File: src/rtl/md_unit.sv
// Iterative multiply/divide unit with HI/LO registers: MULT/MULTU/DIV/DIVU behind one start/busy handshake.
// Optional build macro MD_EARLY_OUT_EN: multiply leaves CALC once the remaining multiplier is zero.
module md_unit #(
  parameter int unsigned WIDTH = 32
) (
  input  logic             clk,
  input  logic             reset,
  input  logic             start,
  input  logic [1:0]       op,
  input  logic [WIDTH-1:0] a,
  input  logic [WIDTH-1:0] b,
  input  logic             hi_wea,
  input  logic             lo_wea,
  input  logic [WIDTH-1:0] wdata,
  output logic             busy,
  output logic             done,
  output logic             div0,
  output logic [WIDTH-1:0] hi_out,
  output logic [WIDTH-1:0] lo_out
);

  localparam int unsigned    CW   = $clog2(WIDTH);
  localparam logic [CW-1:0]  LAST = CW'(WIDTH - 1);

  typedef enum logic [1:0] {S_IDLE, S_CALC, S_FIX} state_t;

  state_t                 r_state, w_next;
  logic [CW-1:0]          r_cnt;
  logic                   r_is_div, r_neg_q, r_neg_r, r_b_zero, r_done, r_div0;
  logic [WIDTH-1:0]       r_a, r_sh, r_hi, r_lo;
  logic [2*WIDTH-1:0]     r_opd, r_acc;

  logic                   w_signed, w_neg_a, w_neg_b;
  logic [WIDTH-1:0]       w_abs_a, w_abs_b;
  logic [2*WIDTH-1:0]     w_mul_acc, w_prod;
  logic [WIDTH:0]         w_trial;
  logic                   w_trial_ok;
  logic [WIDTH-1:0]       w_quo, w_rem;

  assign w_signed = ~op[0];
  assign w_neg_a  = w_signed & a[WIDTH-1];
  assign w_neg_b  = w_signed & b[WIDTH-1];
  assign w_abs_a  = w_neg_a ? -a : a;
  assign w_abs_b  = w_neg_b ? -b : b;

  // Shared datapath: for multiply r_sh is the remaining multiplier and r_opd the shifted multiplicand;
  // for divide r_sh is dividend-in/quotient-out, r_opd[WIDTH-1:0] the divisor, r_acc[WIDTH-1:0] the remainder.
  assign w_mul_acc  = r_sh[0] ? (r_acc + r_opd) : r_acc;
  assign w_trial    = {r_acc[WIDTH-1:0], r_sh[WIDTH-1]} - {1'b0, r_opd[WIDTH-1:0]};
  assign w_trial_ok = ~w_trial[WIDTH];

  assign w_prod = r_neg_q ? -r_acc : r_acc;
  assign w_quo  = r_neg_q ? -r_sh : r_sh;
  assign w_rem  = r_neg_r ? -r_acc[WIDTH-1:0] : r_acc[WIDTH-1:0];

  always_ff @(posedge clk or posedge reset) begin
    if (reset) r_state <= S_IDLE;
    else       r_state <= w_next;
  end

  always_comb begin
    w_next = r_state;
    unique case (r_state)
      S_IDLE: if (start) w_next = S_CALC;
      S_CALC: begin
        if (r_cnt == LAST) w_next = S_FIX;
`ifdef MD_EARLY_OUT_EN
        else if (!r_is_div && r_sh[WIDTH-1:1] == '0) w_next = S_FIX;
`endif
      end
      S_FIX:  w_next = S_IDLE;
      default: w_next = S_IDLE;
    endcase
  end

  always_ff @(posedge clk or posedge reset) begin
    if (reset) begin
      r_cnt    <= '0;
      r_is_div <= 1'b0;
      r_neg_q  <= 1'b0;
      r_neg_r  <= 1'b0;
      r_b_zero <= 1'b0;
      r_done   <= 1'b0;
      r_div0   <= 1'b0;
      r_a      <= '0;
      r_sh     <= '0;
      r_opd    <= '0;
      r_acc    <= '0;
      r_hi     <= '0;
      r_lo     <= '0;
    end else begin
      r_done <= 1'b0;
      unique case (r_state)
        S_IDLE: begin
          if (hi_wea) r_hi <= wdata;
          if (lo_wea) r_lo <= wdata;
          if (start) begin
            r_cnt    <= '0;
            r_is_div <= op[1];
            r_neg_q  <= w_neg_a ^ w_neg_b;
            r_neg_r  <= w_neg_a;
            r_b_zero <= (b == '0);
            r_div0   <= 1'b0;
            r_a      <= a;
            r_sh     <= op[1] ? w_abs_a : w_abs_b;
            r_opd    <= {{WIDTH{1'b0}}, (op[1] ? w_abs_b : w_abs_a)};
            r_acc    <= '0;
          end
        end
        S_CALC: begin
          r_cnt <= r_cnt + 1'b1;
          if (r_is_div) begin
            if (w_trial_ok) begin
              r_acc <= {{WIDTH{1'b0}}, w_trial[WIDTH-1:0]};
              r_sh  <= {r_sh[WIDTH-2:0], 1'b1};
            end else begin
              r_acc <= {{WIDTH{1'b0}}, r_acc[WIDTH-2:0], r_sh[WIDTH-1]};
              r_sh  <= {r_sh[WIDTH-2:0], 1'b0};
            end
          end else begin
            r_acc <= w_mul_acc;
            r_opd <= r_opd << 1;
            r_sh  <= r_sh >> 1;
          end
        end
        S_FIX: begin
          r_done <= 1'b1;
          if (!r_is_div) begin
            r_hi <= w_prod[2*WIDTH-1:WIDTH];
            r_lo <= w_prod[WIDTH-1:0];
          end else if (r_b_zero) begin
            r_hi   <= r_a;
            r_lo   <= '1;
            r_div0 <= 1'b1;
          end else begin
            r_hi <= w_rem;
            r_lo <= w_quo;
          end
        end
        default: ;
      endcase
    end
  end

  assign busy   = (r_state != S_IDLE);
  assign done   = r_done;
  assign div0   = r_div0;
  assign hi_out = r_hi;
  assign lo_out = r_lo;

endmodule

File: config.mk
export PLATFORM = ihp-sg13g2
export DESIGN_NAME = md_unit
export DESIGN_NICKNAME = d
export VERILOG_FILES = /design/src/rtl/md_unit.sv
export SDC_FILE = /design/constraint.sdc
export NUM_CORES = 1
export LEC_CHECK = 0
export ABC_AREA = 0
export ABC_CLOCK_PERIOD_IN_PS = 5560
export BUFFER_PORTS_ARGS = -buffer_cell sg13g2_buf_2
export CAP_MARGIN = 15
export CORE_ASPECT_RATIO = 1.1
export CORE_MARGIN = 20
export CORE_UTILIZATION = 53
export CTS_BUF_LIST = sg13g2_buf_16
export DETAILED_ROUTE_END_ITERATION = 16
export PLACE_DENSITY = 0.82
export REMOVE_ABC_BUFFERS = 1
export SLEW_MARGIN = 10
export SYNTH_ARGS = -nofsm -noshare
export SYNTH_HDL_FRONTEND = slang
export SYNTH_SLANG_ARGS = --single-unit
File: constraint.sdc
create_clock -name clk -period 5.56 [get_ports clk]
set_input_delay 0.834 -clock clk [delete_from_list [all_inputs] [get_ports clk]]
set_output_delay 0.834 -clock clk [all_outputs]
set_load 0.05 [all_outputs]
==> summary.md, run 1 <==
| Metric | Value |
|---|---|
| Status | `finished, final reports clean` |
| Synth top area cells | `dfrbpq_1 32%, o21ai_1 8.6%, xnor2_1 8.1%` |
| Crit path time final | `4.43 ns` |
| Slew HR | `0.791` |
| Hold Crit Class | `reg -> reg` |
| Worst reg2reg path startpoint | `r_acc[0]` |
| Fmax | `226 MHz` |
| Most common cell after layout, fill and taps aside | `o21ai_1` |
| Max-cap viol count | `0` |
| Clk_skew | `0.00979 ns` |
| Delay of the slowest cell on the worst path | `0.35 ns` |
| Worst r2r path cells | `22` |
| DRT Wirelength | `a little over 100 mm` |
| Hold buffers post-CTS | `0` |
| Area of the die | `between 100000 and 150000 µm²` |
| Worst path required time | `around 5.7 ns` |
| Final Net Count | `approximately 3.3k` |
| Final ANT Viol Nets | `0` |
| Multi-input gate area | `24000 µm²` |
| DR vias/cell | `7.20` |
| Horiz. Die Dim | `between 300 and 400 µm` |
| CP max-delay cell | `nor4_2` |
| Worst-Skew Late Latency | `0.27 ns` |
| R2R setup slack | `around 1.1 ns` |
| Core ar. | `76300 µm²` |
| Share of the synthesized area in the top cell type | `0.320` |
| # IOs | `170` |
| Max Slew Vio Count | `0` |
| Worst hold start | `lo_out[22]` |
| First-pass GRT wire length | `154 mm` |
| Cells after synthesis | `a little over 3k` |
| Worst-path cell chain | `buf_1 -> nand2b_2 -> a21oi_2 -> o21ai_1 -> a21o_1 -> a221oi_1 -> a221oi_1 -> a221oi_1 -> o21ai_1 -> a21o_2 -> a221oi_1 -> or4_1 -> nand4_1 -> a21oi_2 -> nor4_1 -> nor4_2 -> buf_1 -> buf_1 -> buf_1 -> nand3_1 -> xnor2_1 -> o21ai_1` |
| Bufs on Longest Clock Path | `3` |
| CTS sink cnt | `269` |
| All-Layer GR Usage | `0.126` |
| GP Congestion | `0.538` |
| Mean Syn Cell Area | `around 13 µm²` |
| Area grow syn2layout | `6.55%` |
| CP max FO | `8` |
| Crit share post-route | `0.796` |
| Vias | `23.1k` |
| Vias in the first global route | `21.7k` |
| Initial core utilization | `0.541` |
| WHS Path Cells | `2` |
| CP endpoint kind | `register` |
| R2R Path End | `r_acc[3]` |
| Register area | `between 10000 and 15000 µm²` |
| H-Tree Depth | `3` |
| Dpl hpwl | `roughly 80 mm` |
| TritonRoute pass-1 iters | `8` |
| Largest net degree at the start of global routing | `9` |
| Final setup violation count | `0` |
| Total global routing overflow | `0` |
| Unique masters post-synth | `38` |
| Share of post-route cells with drive strength above 1 | `0.0809` |
| Leakage | `approximately 2300 nW` |
| Total power | `12.2 mW` |
| Post-CTS resize count | `0` |
| Initial DRC Count | `about 1.9k` |
| Port bufs | `169` |
| DRC Markers | `0` |
| Die H | `333 µm` |
| Most frequent cells in the layout | `392 x o21ai_1, 330 x nand2_1, 319 x buf_1` |
| Postcts setup bufs | `0` |
| Seq/Total Area, Yosys | `0.320` |
| Tap cells | `0` |
| RSZ-0062 raised after global routing | `false` |
| Final Hold Viols | `0` |
| Clock buffer count from CTS | `43` |
| Fillers | `4089` |
| Clock transition at the registers of the reported paths | `~0.030 ns` |
| Crit path DAT | `4.56 ns` |
| Setup crit start kind | `register` |
| Post-Synthesis Cell Area | `~41000 µm²` |
| Final WS setup | `1.13 ns` |
| Max-fanout violation count | `0` |
| #FFs+latches synth | `roughly 270` |
| Worst slack at placement | `1.29 ns` |
| Synth Warn # | `1` |
| WHS Endpoint | `lo_out[22]` |
| Routed length per instance | `around 32 µm` |
| Antenna violations before repair | `0` |
| Row count | `76` |
| Root buf cell | `buf_16` |
| CTS tree | `done` |
| Pwr dens | `279 nW/µm²` |
| Yosys top cell by area | `dfrbpq_1` |
| VDD IR max | `6260 µV` |
| Worst-margin pin slew | `0.525 ns` |
| Setup CP Type | `reg -> reg` |
| Ant diodes | `0` |
metal layers:
metal | wire, µm | GRT usage
Metal2 | 48000 | 0.319
Metal3 | 43100 | 0.191
Metal4 | 9980 | 0.00852
Metal5 | 607 | 0.000370
metrics by stage:
step	instance area (µm²)	cells	util	hold slack [ns]	TNS (ns)
2_1_floorplan	37900	2674	-	0.260	-6.44
3_3_place_gp	41700	3163	0.547	0.272	0
3_5_place_dp	41700	3163	0.547	0.275	0
4_1_cts	43900	3213	0.576	0.282	0
5_1_grt	43900	3213	0.576	0.293	0
6_report	43900	3213	0.576	0.280	0
state kept, by name (all words and copies together) (netlist names):
register,flops
r_state,2
r_neg_r,1
r_sh,32
div0,1
hi_out,32
r_acc,64
r_is_div,1
r_opd,64
done,1
r_a,32
r_b_zero,1
lo_out,32
r_neg_q,1
r_cnt,5
worst max-delay path, delay by kind of cell (launching register included):
kind / cells / cell delay, ns
AOI/OAI and AO/OA: 11 / 1.96
xor gates and xnor gates: 1 / 0.12
buffers and inverters: 4 / 0.95
DFF: 1 / 0.24
and+or+nand+nor: 6 / 0.99
cell usage after synthesis (all sizes together):
cell	n
a21o	79
a21oi	204
a221oi	114
a22oi	88
and2	73
and3	13
and4	3
buf	409
dfrbpq	269
inv	129
mux2	100
nand2	342
nand2b	65
nand3	37
nand3b	9
nand4	11
nor2	211
nor2b	33
nor3	79
nor4	33
o21ai	392
or2	28
or3	22
or4	9
xnor2	229
xor2	102
worst max-delay path by stage:
stage,start,endpoint,slack (ns),cells past startpoint
5_1_grt,r_acc[0],r_acc[3],0.87,22
3_5_place_dp,r_acc[0],r_acc[3],1.29,22
4_1_cts,r_acc[0],r_acc[3],1.27,22
2_1_floorplan,reset,div0,-0.02,1
6_report,r_acc[0],r_acc[3],1.13,22
3_3_place_gp,r_acc[0],r_acc[3],1.46,22
where the power goes:
group | internal, mW | switching [mW] | total [mW]
combinational | 2.22 | 3.65 | 5.87
sequential | 3.83 | 0.622 | 4.45
clock | 1.28 | 0.643 | 1.93
cell families after synthesis:
family          synth area share
simple gates               0.202
compound gates             0.219
buf+inv                   0.0994
xor+xnor                   0.117
flops                      0.320
mux                       0.0440
area by class of cell:
type                            instances  share of cell area
Clock buffer                           49              0.0506
Timing Repair Buffer                  489              0.0878
Sequential cell                       269               0.300
Clock inverter                          1            0.000248
Inverter                              129              0.0161
Multi-Input combinational cell       2276               0.545
Note: power is estimated with default switching activity, not from simulation.
==> run 2: changes to the inputs <==
Settings changed: ABC_CLOCK_PERIOD_IN_PS 5560 to 4050.
Clock period 5.56 ns to 4.05 ns, I/O delays scaled along.
==> run 2 against run 1 <==
  * Clock skew hardly changed
  * Sequential share of layout area decreased by 0.074 points
  * Combinational power rose by 37%
  * Core utilization up 0.14 points
  * Die area stayed put
  * Final area grew 0.25%
  * Fmax rose by 20%
  * Critical path type unchanged
  * Largest cell class unchanged
  * Largest power group unchanged
  * Highest routed layer unchanged
==> summary.md, run 2 (same netlist as run 1, synthesis figures left out) <==
| Metric | Value |
|---|---|
| Worst reg2reg path startpoint | `r_acc[0]` |
| R2R Path End | `r_acc[3]` |
| All-Layer GR Usage | `0.125 (-0.000962)` |
| Setup crit start kind | `register` |
| Total global routing overflow | `0 (unchanged)` |
| Core ar. | `76300 µm² (unchanged)` |
| CP endpoint | `r_acc[3]` |
| Hold buffers post-CTS | `0 (unchanged)` |
| Multi-input gate area | `24000 µm² (unchanged)` |
| Gr busiest metal | `Metal2` |
| R2R setup slack | `0.35 ns (-0.79 ns)` |
| Metal3 global-route usage | `0.187 (-0.00385)` |
| Row count | `76 (unchanged)` |
| Final ANT Viol Nets | `0 (unchanged)` |
| Fin cells | `3225 (+0.37%)` |
| Top Registers | `r_acc x64, r_opd x64` |
| Crit path time final | `3.70 ns (-0.723 ns)` |
| CP endpoint kind | `register` |
| Worst-Skew Late Latency | `0.28 ns (about the same)` |
| Vias in the first global route | `21.5k (-1.3%)` |
| DRT Wirelength | `101 mm (-0.52%)` |
| GP Congestion | `0.544 (+1.0%)` |
| Share of post-route cells with drive strength above 1 | `0.0819 (+0.000939)` |
| Root buf cell | `buf_16` |
| Initial DRC Count | `2032 (+7.4%)` |
| Port bufs | `169 (unchanged)` |
| Largest net degree at the start of global routing | `9 (unchanged)` |
| Crit share post-route | `0.915 (+0.118)` |
| Final Hold Viols | `0 (unchanged)` |
| TritonRoute pass-1 iters | `5 (-3)` |
| CTS tree | `done` |
| CTS sink cnt | `269 (unchanged)` |
| Worst path required time | `4.18 ns (-1.52 ns)` |
| Metal4 usage | `0.0111 (+0.00262)` |
| Max-cap viol count | `0 (unchanged)` |
| Pwr dens | `382 nW/µm² (+37%)` |
| Bufs on Longest Clock Path | `3 (unchanged)` |
| # IOs | `170 (unchanged)` |
| Routed length per instance | `31.4 µm (-0.89%)` |
| DR vias/cell | `7.17 (-0.47%)` |
| Tap cells | `0 (unchanged)` |
| Slew HR | `0.701 (-0.0896)` |
| Hold Crit Class | `reg -> reg` |
| Worst-margin pin slew | `0.750 ns (+0.225 ns)` |
| Horiz. Die Dim | `306 µm (unchanged)` |
| Post-CTS resize count | `0 (unchanged)` |
| Most frequent cells in the layout | `392 x o21ai_1, 330 x nand2_1, 327 x buf_1` |
| Ant diodes | `0 (unchanged)` |
| Fmax | `270 MHz (+20%)` |
| Total power | `16.8 mW (+38%)` |
| Cells after DPL | `3175 (+0.38%)` |
| Leakage | `2280 nW (-0.22%)` |
| Final core utilization | `0.578 (+0.00143)` |
| Max-fanout violation count | `0 (unchanged)` |
| CP max FO | `8 (unchanged)` |
| RSZ-0062 raised after global routing | `false` |
| Setup CP Type | `reg -> reg` |
| Critical Path Start | `r_acc[0]` |
| Clock transition at the registers of the reported paths | `0.03 ns (about the same)` |
| Postcts setup bufs | `0 (unchanged)` |
| H-Tree Depth | `3 (unchanged)` |
| Max Slew Vio Count | `0 (unchanged)` |
| Vias | `23.1k (-0.095%)` |
| Dpl hpwl | `82.1 mm (+0.56%)` |
| Antenna violations before repair | `0 (unchanged)` |
| Area of the die | `102000 µm² (unchanged)` |
| Clock buffer count from CTS | `43 (unchanged)` |
| Worst r2r path cells | `21 (-4.5%)` |
| VDD IR max | `11000 µV (+76%)` |
| Final setup violation count | `0 (unchanged)` |
| Fillers | `4102 (+0.32%)` |
| Area grow syn2layout | `6.82%` |
| Most common cell after layout, fill and taps aside | `o21ai_1` |
| Status | `finished, final reports clean` |
| Final Net Count | `3323 (+0.36%)` |
| Initial core utilization | `0.541 (unchanged)` |
| Crit path DAT | `3.83 ns (-0.73 ns)` |
| Clk_skew | `0.00935 ns (-0.000447 ns)` |
| Metal2 usage | `0.316 (-0.00307)` |
| Die H | `333 µm (unchanged)` |
| DRC Markers | `0 (unchanged)` |
| First-pass GRT wire length | `152 mm (-1.1%)` |
| Register area | `13200 µm² (unchanged)` |
-- run 2: power breakdown --
part           internal (mW)  switching, mW
combinational           3.08           4.98
sequential              5.25          0.885
clock                   1.76          0.882
-- run 2: layout make-up --
class / count / area share
multi-input combinational: 2276 / 0.544
sequential: 269 / 0.299
timing repair buffer: 501 / 0.0900
clock buffer: 49 / 0.0505
inverter: 129 / 0.0161
clock inverter: 1 / 0.000247
-- run 2: worst max-delay path: stages, from the launching register on --
cell,delay [ns]
dfrbpq_1,0.24
buf_2,0.17
nand2b_2,0.06
a21oi_2,0.10
o21ai_1,0.15
a21o_1,0.16
a221oi_1,0.22
a221oi_1,0.20
a221oi_1,0.22
o21ai_1,0.17
a21o_2,0.18
a221oi_1,0.22
or4_1,0.19
nand4_1,0.19
a21oi_2,0.12
nor4_1,0.08
nor4_2,0.27
buf_8,0.16
buf_2,0.15
nand3_1,0.11
xnor2_1,0.11
o21ai_1,0.08
-- run 2: how the worst min path moves through the flow --
| stage | start | end | slack (ns) | cells past startpoint |
|---|---|---|---|---|
| CTS | lo_out[15] | lo_out[15] | 0.28 | 2 |
| global route | lo_out[12] | lo_out[12] | 0.29 | 2 |
| detailed placement | lo_out[13] | lo_out[13] | 0.28 | 2 |
| global placement | lo_out[9] | lo_out[9] | 0.27 | 2 |
| floorplan | r_a[4] | r_a[4] | 0.26 | 2 |
| finish | lo_out[12] | lo_out[12] | 0.28 | 2 |
-- run 2: per-layer routing --
| layer | vias to the layer above | routed length [µm] |
|---|---|---|
| Metal5 | - | 417 |
| Metal4 | 31 | 9430 |
| Metal3 | 1397 | 42600 |
| Metal2 | 10753 | 48800 |
| Metal1 | 10930 | - |
-- run 2: through the flow --
stage	hold slack, ns	area (µm²)	setup TNS (ns)	setup WS (ns)
2_1_floorplan	0.260	37900	-369.52	-1.31
3_3_place_gp	0.273	41800	0	0.433
3_5_place_dp	0.275	41800	0	0.349
4_1_cts	0.283	44100	0	0.391
5_1_grt	0.292	44100	0	0.00498
6_report	0.279	44100	0	0.346
==> run 3: changes to the inputs <==
Settings changed: BUFFER_PORTS_ARGS -buffer_cell sg13g2_buf_2 to default, DONT_BUFFER_PORTS from default to 1, PLACE_DENSITY 0.82 to 0.79.
==> run 3 against run 2 <==
  * Combinational power down 10%
  * Flip-flop and latch count did not move
  * Die area is the same
  * Global-route usage decreased by 0.19 points
  * Core utilization is 2.0 points lower
  * Sequential share of layout area increased by 1.1 points
  * Sequential power up 8.8%
  * Critical endpoint unchanged
  * Clock power about the same
  * Total power shrank 1.6%
  * Clock-buffer cell count unchanged
==> summary.md, run 3 (same netlist as run 1, synthesis figures left out) <==
| Metric | Value |
|---|---|
| Status | `finished, final reports clean` |
| Worst-margin pin slew | `0.734 ns (-0.0161 ns)` |
| Core ar. | `76300 µm² (unchanged)` |
| Row count | `76 (unchanged)` |
| Final Net Count | `3150 (-5.2%)` |
| H-Tree Depth | `3 (unchanged)` |
| Post-CTS resize count | `0 (unchanged)` |
| Most frequent cells in the layout | `392 x o21ai_1, 330 x nand2_1, 320 x buf_1` |
| CP endpoint kind | `register` |
| Fmax | `270 MHz (about the same)` |
| Metal4 WL post-DR | `9.26 mm (-1.8%)` |
| Leakage | `2350 nW (+2.8%)` |
| Worst-Skew Late Latency | `0.28 ns (about the same)` |
| Top Registers | `r_acc x64, r_opd x64` |
| Hold Crit Class | `reg -> reg` |
| All-Layer GR Usage | `0.124 (-0.00191)` |
| Final Hold Viols | `0 (unchanged)` |
| Setup crit start kind | `register` |
| Worst hold start | `r_a[23]` |
| WHS Endpoint | `r_a[23]` |
| Horiz. Die Dim | `306 µm (unchanged)` |
| Crit path time final | `3.70 ns (-0.00116 ns)` |
| Most common cell after layout, fill and taps aside | `o21ai_1` |
| R2R Path End | `r_acc[3]` |
| WHS | `0.292 ns (+0.0135 ns)` |
| Slew HR | `0.707 (+0.00643)` |
| Metal2 wire length | `46.9 mm (-3.9%)` |
| Crit share post-route | `0.914 (about the same)` |
| Max-cap viol count | `0 (unchanged)` |
| Dpl cell area | `40200 µm² (-3.8%)` |
| R2R setup slack | `0.35 ns (about the same)` |
| # IOs | `170 (unchanged)` |
| CTS sink cnt | `269 (unchanged)` |
| Final ANT Viol Nets | `0 (unchanged)` |
| Multi-input gate area | `24000 µm² (unchanged)` |
| DR WL Metal3 | `42.3 mm (-0.80%)` |
| Ant diodes | `0 (unchanged)` |
| Root buf cell | `buf_16` |
| Worst slack at placement | `0.290 ns (-0.0586 ns)` |
| WHS Path Cells | `2 (unchanged)` |
| Worst reg2reg path startpoint | `r_opd[1]` |
| RSZ-0062 raised after global routing | `false` |
| Top layer in use | `Metal5` |
| Dpl hpwl | `80.2 mm (-2.3%)` |
| Worst r2r path cells | `20 (-4.8%)` |
| Area grow syn2layout | `3.08%` |
| Port bufs | `0 (-100%)` |
| Total power | `16.6 mW (-1.6%)` |
| Max Slew Vio Count | `0 (unchanged)` |
| DRC Markers | `0 (unchanged)` |
| GP Congestion | `0.542 (-0.31%)` |
| CP max FO | `8 (unchanged)` |
| Fillers | `4179 (+1.9%)` |
| Initial core utilization | `0.541 (unchanged)` |
| CTS tree | `done` |
| DRT Wirelength | `98.9 mm (-2.3%)` |
| Postcts setup bufs | `0 (unchanged)` |
| Final setup violation count | `0 (unchanged)` |
| Antenna violations before repair | `0 (unchanged)` |
| Setup CP Type | `reg -> reg` |
| Tap cells | `0 (unchanged)` |
| Total global routing overflow | `0 (unchanged)` |
| Final WS setup | `0.347 ns (+0.00116 ns)` |
| Clk_skew | `0.0138 ns (+0.00448 ns)` |
| Pwr dens | `390 nW/µm² (+2.0%)` |
| Share of post-route cells with drive strength above 1 | `0.0321 (-0.0498)` |
| Max-fanout violation count | `0 (unchanged)` |
| TritonRoute pass-1 iters | `5 (unchanged)` |
| DR vias/cell | `7.35 (+2.6%)` |
| Initial DRC Count | `1977 (-2.7%)` |
| Vias | `22.4k (-2.9%)` |
| Worst path required time | `4.20 ns (+0.02 ns)` |
| Hold buffers post-CTS | `0 (unchanged)` |
| Clock transition at the registers of the reported paths | `0.02 ns (about the same)` |
| Cell area after layout | `42500 µm² (-3.5%)` |
| Vias in the first global route | `20.7k (-3.6%)` |
| VDD IR max | `16000 µV (+45%)` |
| Clock buffer count from CTS | `43 (unchanged)` |
| Register area | `13200 µm² (unchanged)` |
| Bufs on Longest Clock Path | `3 (unchanged)` |
| Crit path DAT | `3.85 ns (+0.02 ns)` |
| Area of the die | `102000 µm² (unchanged)` |
| Die H | `333 µm (unchanged)` |
| First-pass GRT wire length | `150 mm (-1.7%)` |
| Largest net degree at the start of global routing | `57 (+48)` |
| Routed length per instance | `32.4 µm (+3.3%)` |
-- run 3: cell types whose count changed in the layout (fill, tap and decap cells not counted) --
cell   change
buf_1      -7
buf_2    -167
buf_8      +1
-- run 3: worst max-delay path: stages, from the launching register on --
cell,delay [ns]
dfrbpq_1,0.25
nand2b_2,0.15
a21oi_2,0.11
o21ai_1,0.15
a21o_1,0.18
a221oi_1,0.26
a221oi_1,0.26
a221oi_1,0.22
o21ai_1,0.17
a21o_2,0.19
a221oi_1,0.22
or4_1,0.19
nand4_1,0.18
a21oi_2,0.12
nor4_1,0.08
nor4_2,0.13
buf_2,0.16
buf_1,0.22
nand3_1,0.13
xnor2_1,0.13
o21ai_1,0.08
-- run 3: worst max-delay path by stage --
stage | start | endpoint | cells past startpoint
detailed placement | r_opd[1] | r_acc[3] | 19
global placement | a[1] | r_sh[30] | 18
floorplan | reset | div0 | 1
CTS | r_opd[1] | r_acc[3] | 19
global route | r_opd[1] | r_acc[3] | 20
finish | r_opd[1] | r_acc[3] | 20
-- run 3: layer usage --
layer / GRT usage / up-vias
Metal1: - / 10579
Metal2: 0.309 / 10518
Metal3: 0.187 / 1303
Metal4: 0.00939 / 38
Metal5: 0.00192 / -
-- run 3: final cells by class --
type                    instances  area share
repair buffers                328      0.0570
flip-flops and latches        269       0.310
inverters                     129      0.0166
multi-input cells            2276       0.564
clock inverters                 1    0.000256
clock buffers                  49      0.0523
-- run 3: where the power goes --
group	switching (mW)	internal (mW)	total [mW]
Clock	0.890	1.76	2.65
Combinational	4.31	2.93	7.24
Sequential	1.42	5.26	6.68
-- run 3: per-stage QoR --
step | utilization | TNS, ns | std cells
after floorplan | - | -369.52 | 2674
after global placement | 0.528 | 0 | 2997
after detailed placement | 0.528 | 0 | 2997
after CTS | 0.557 | 0 | 3047
after global routing | 0.557 | 0 | 3052
final | 0.557 | 0 | 3052
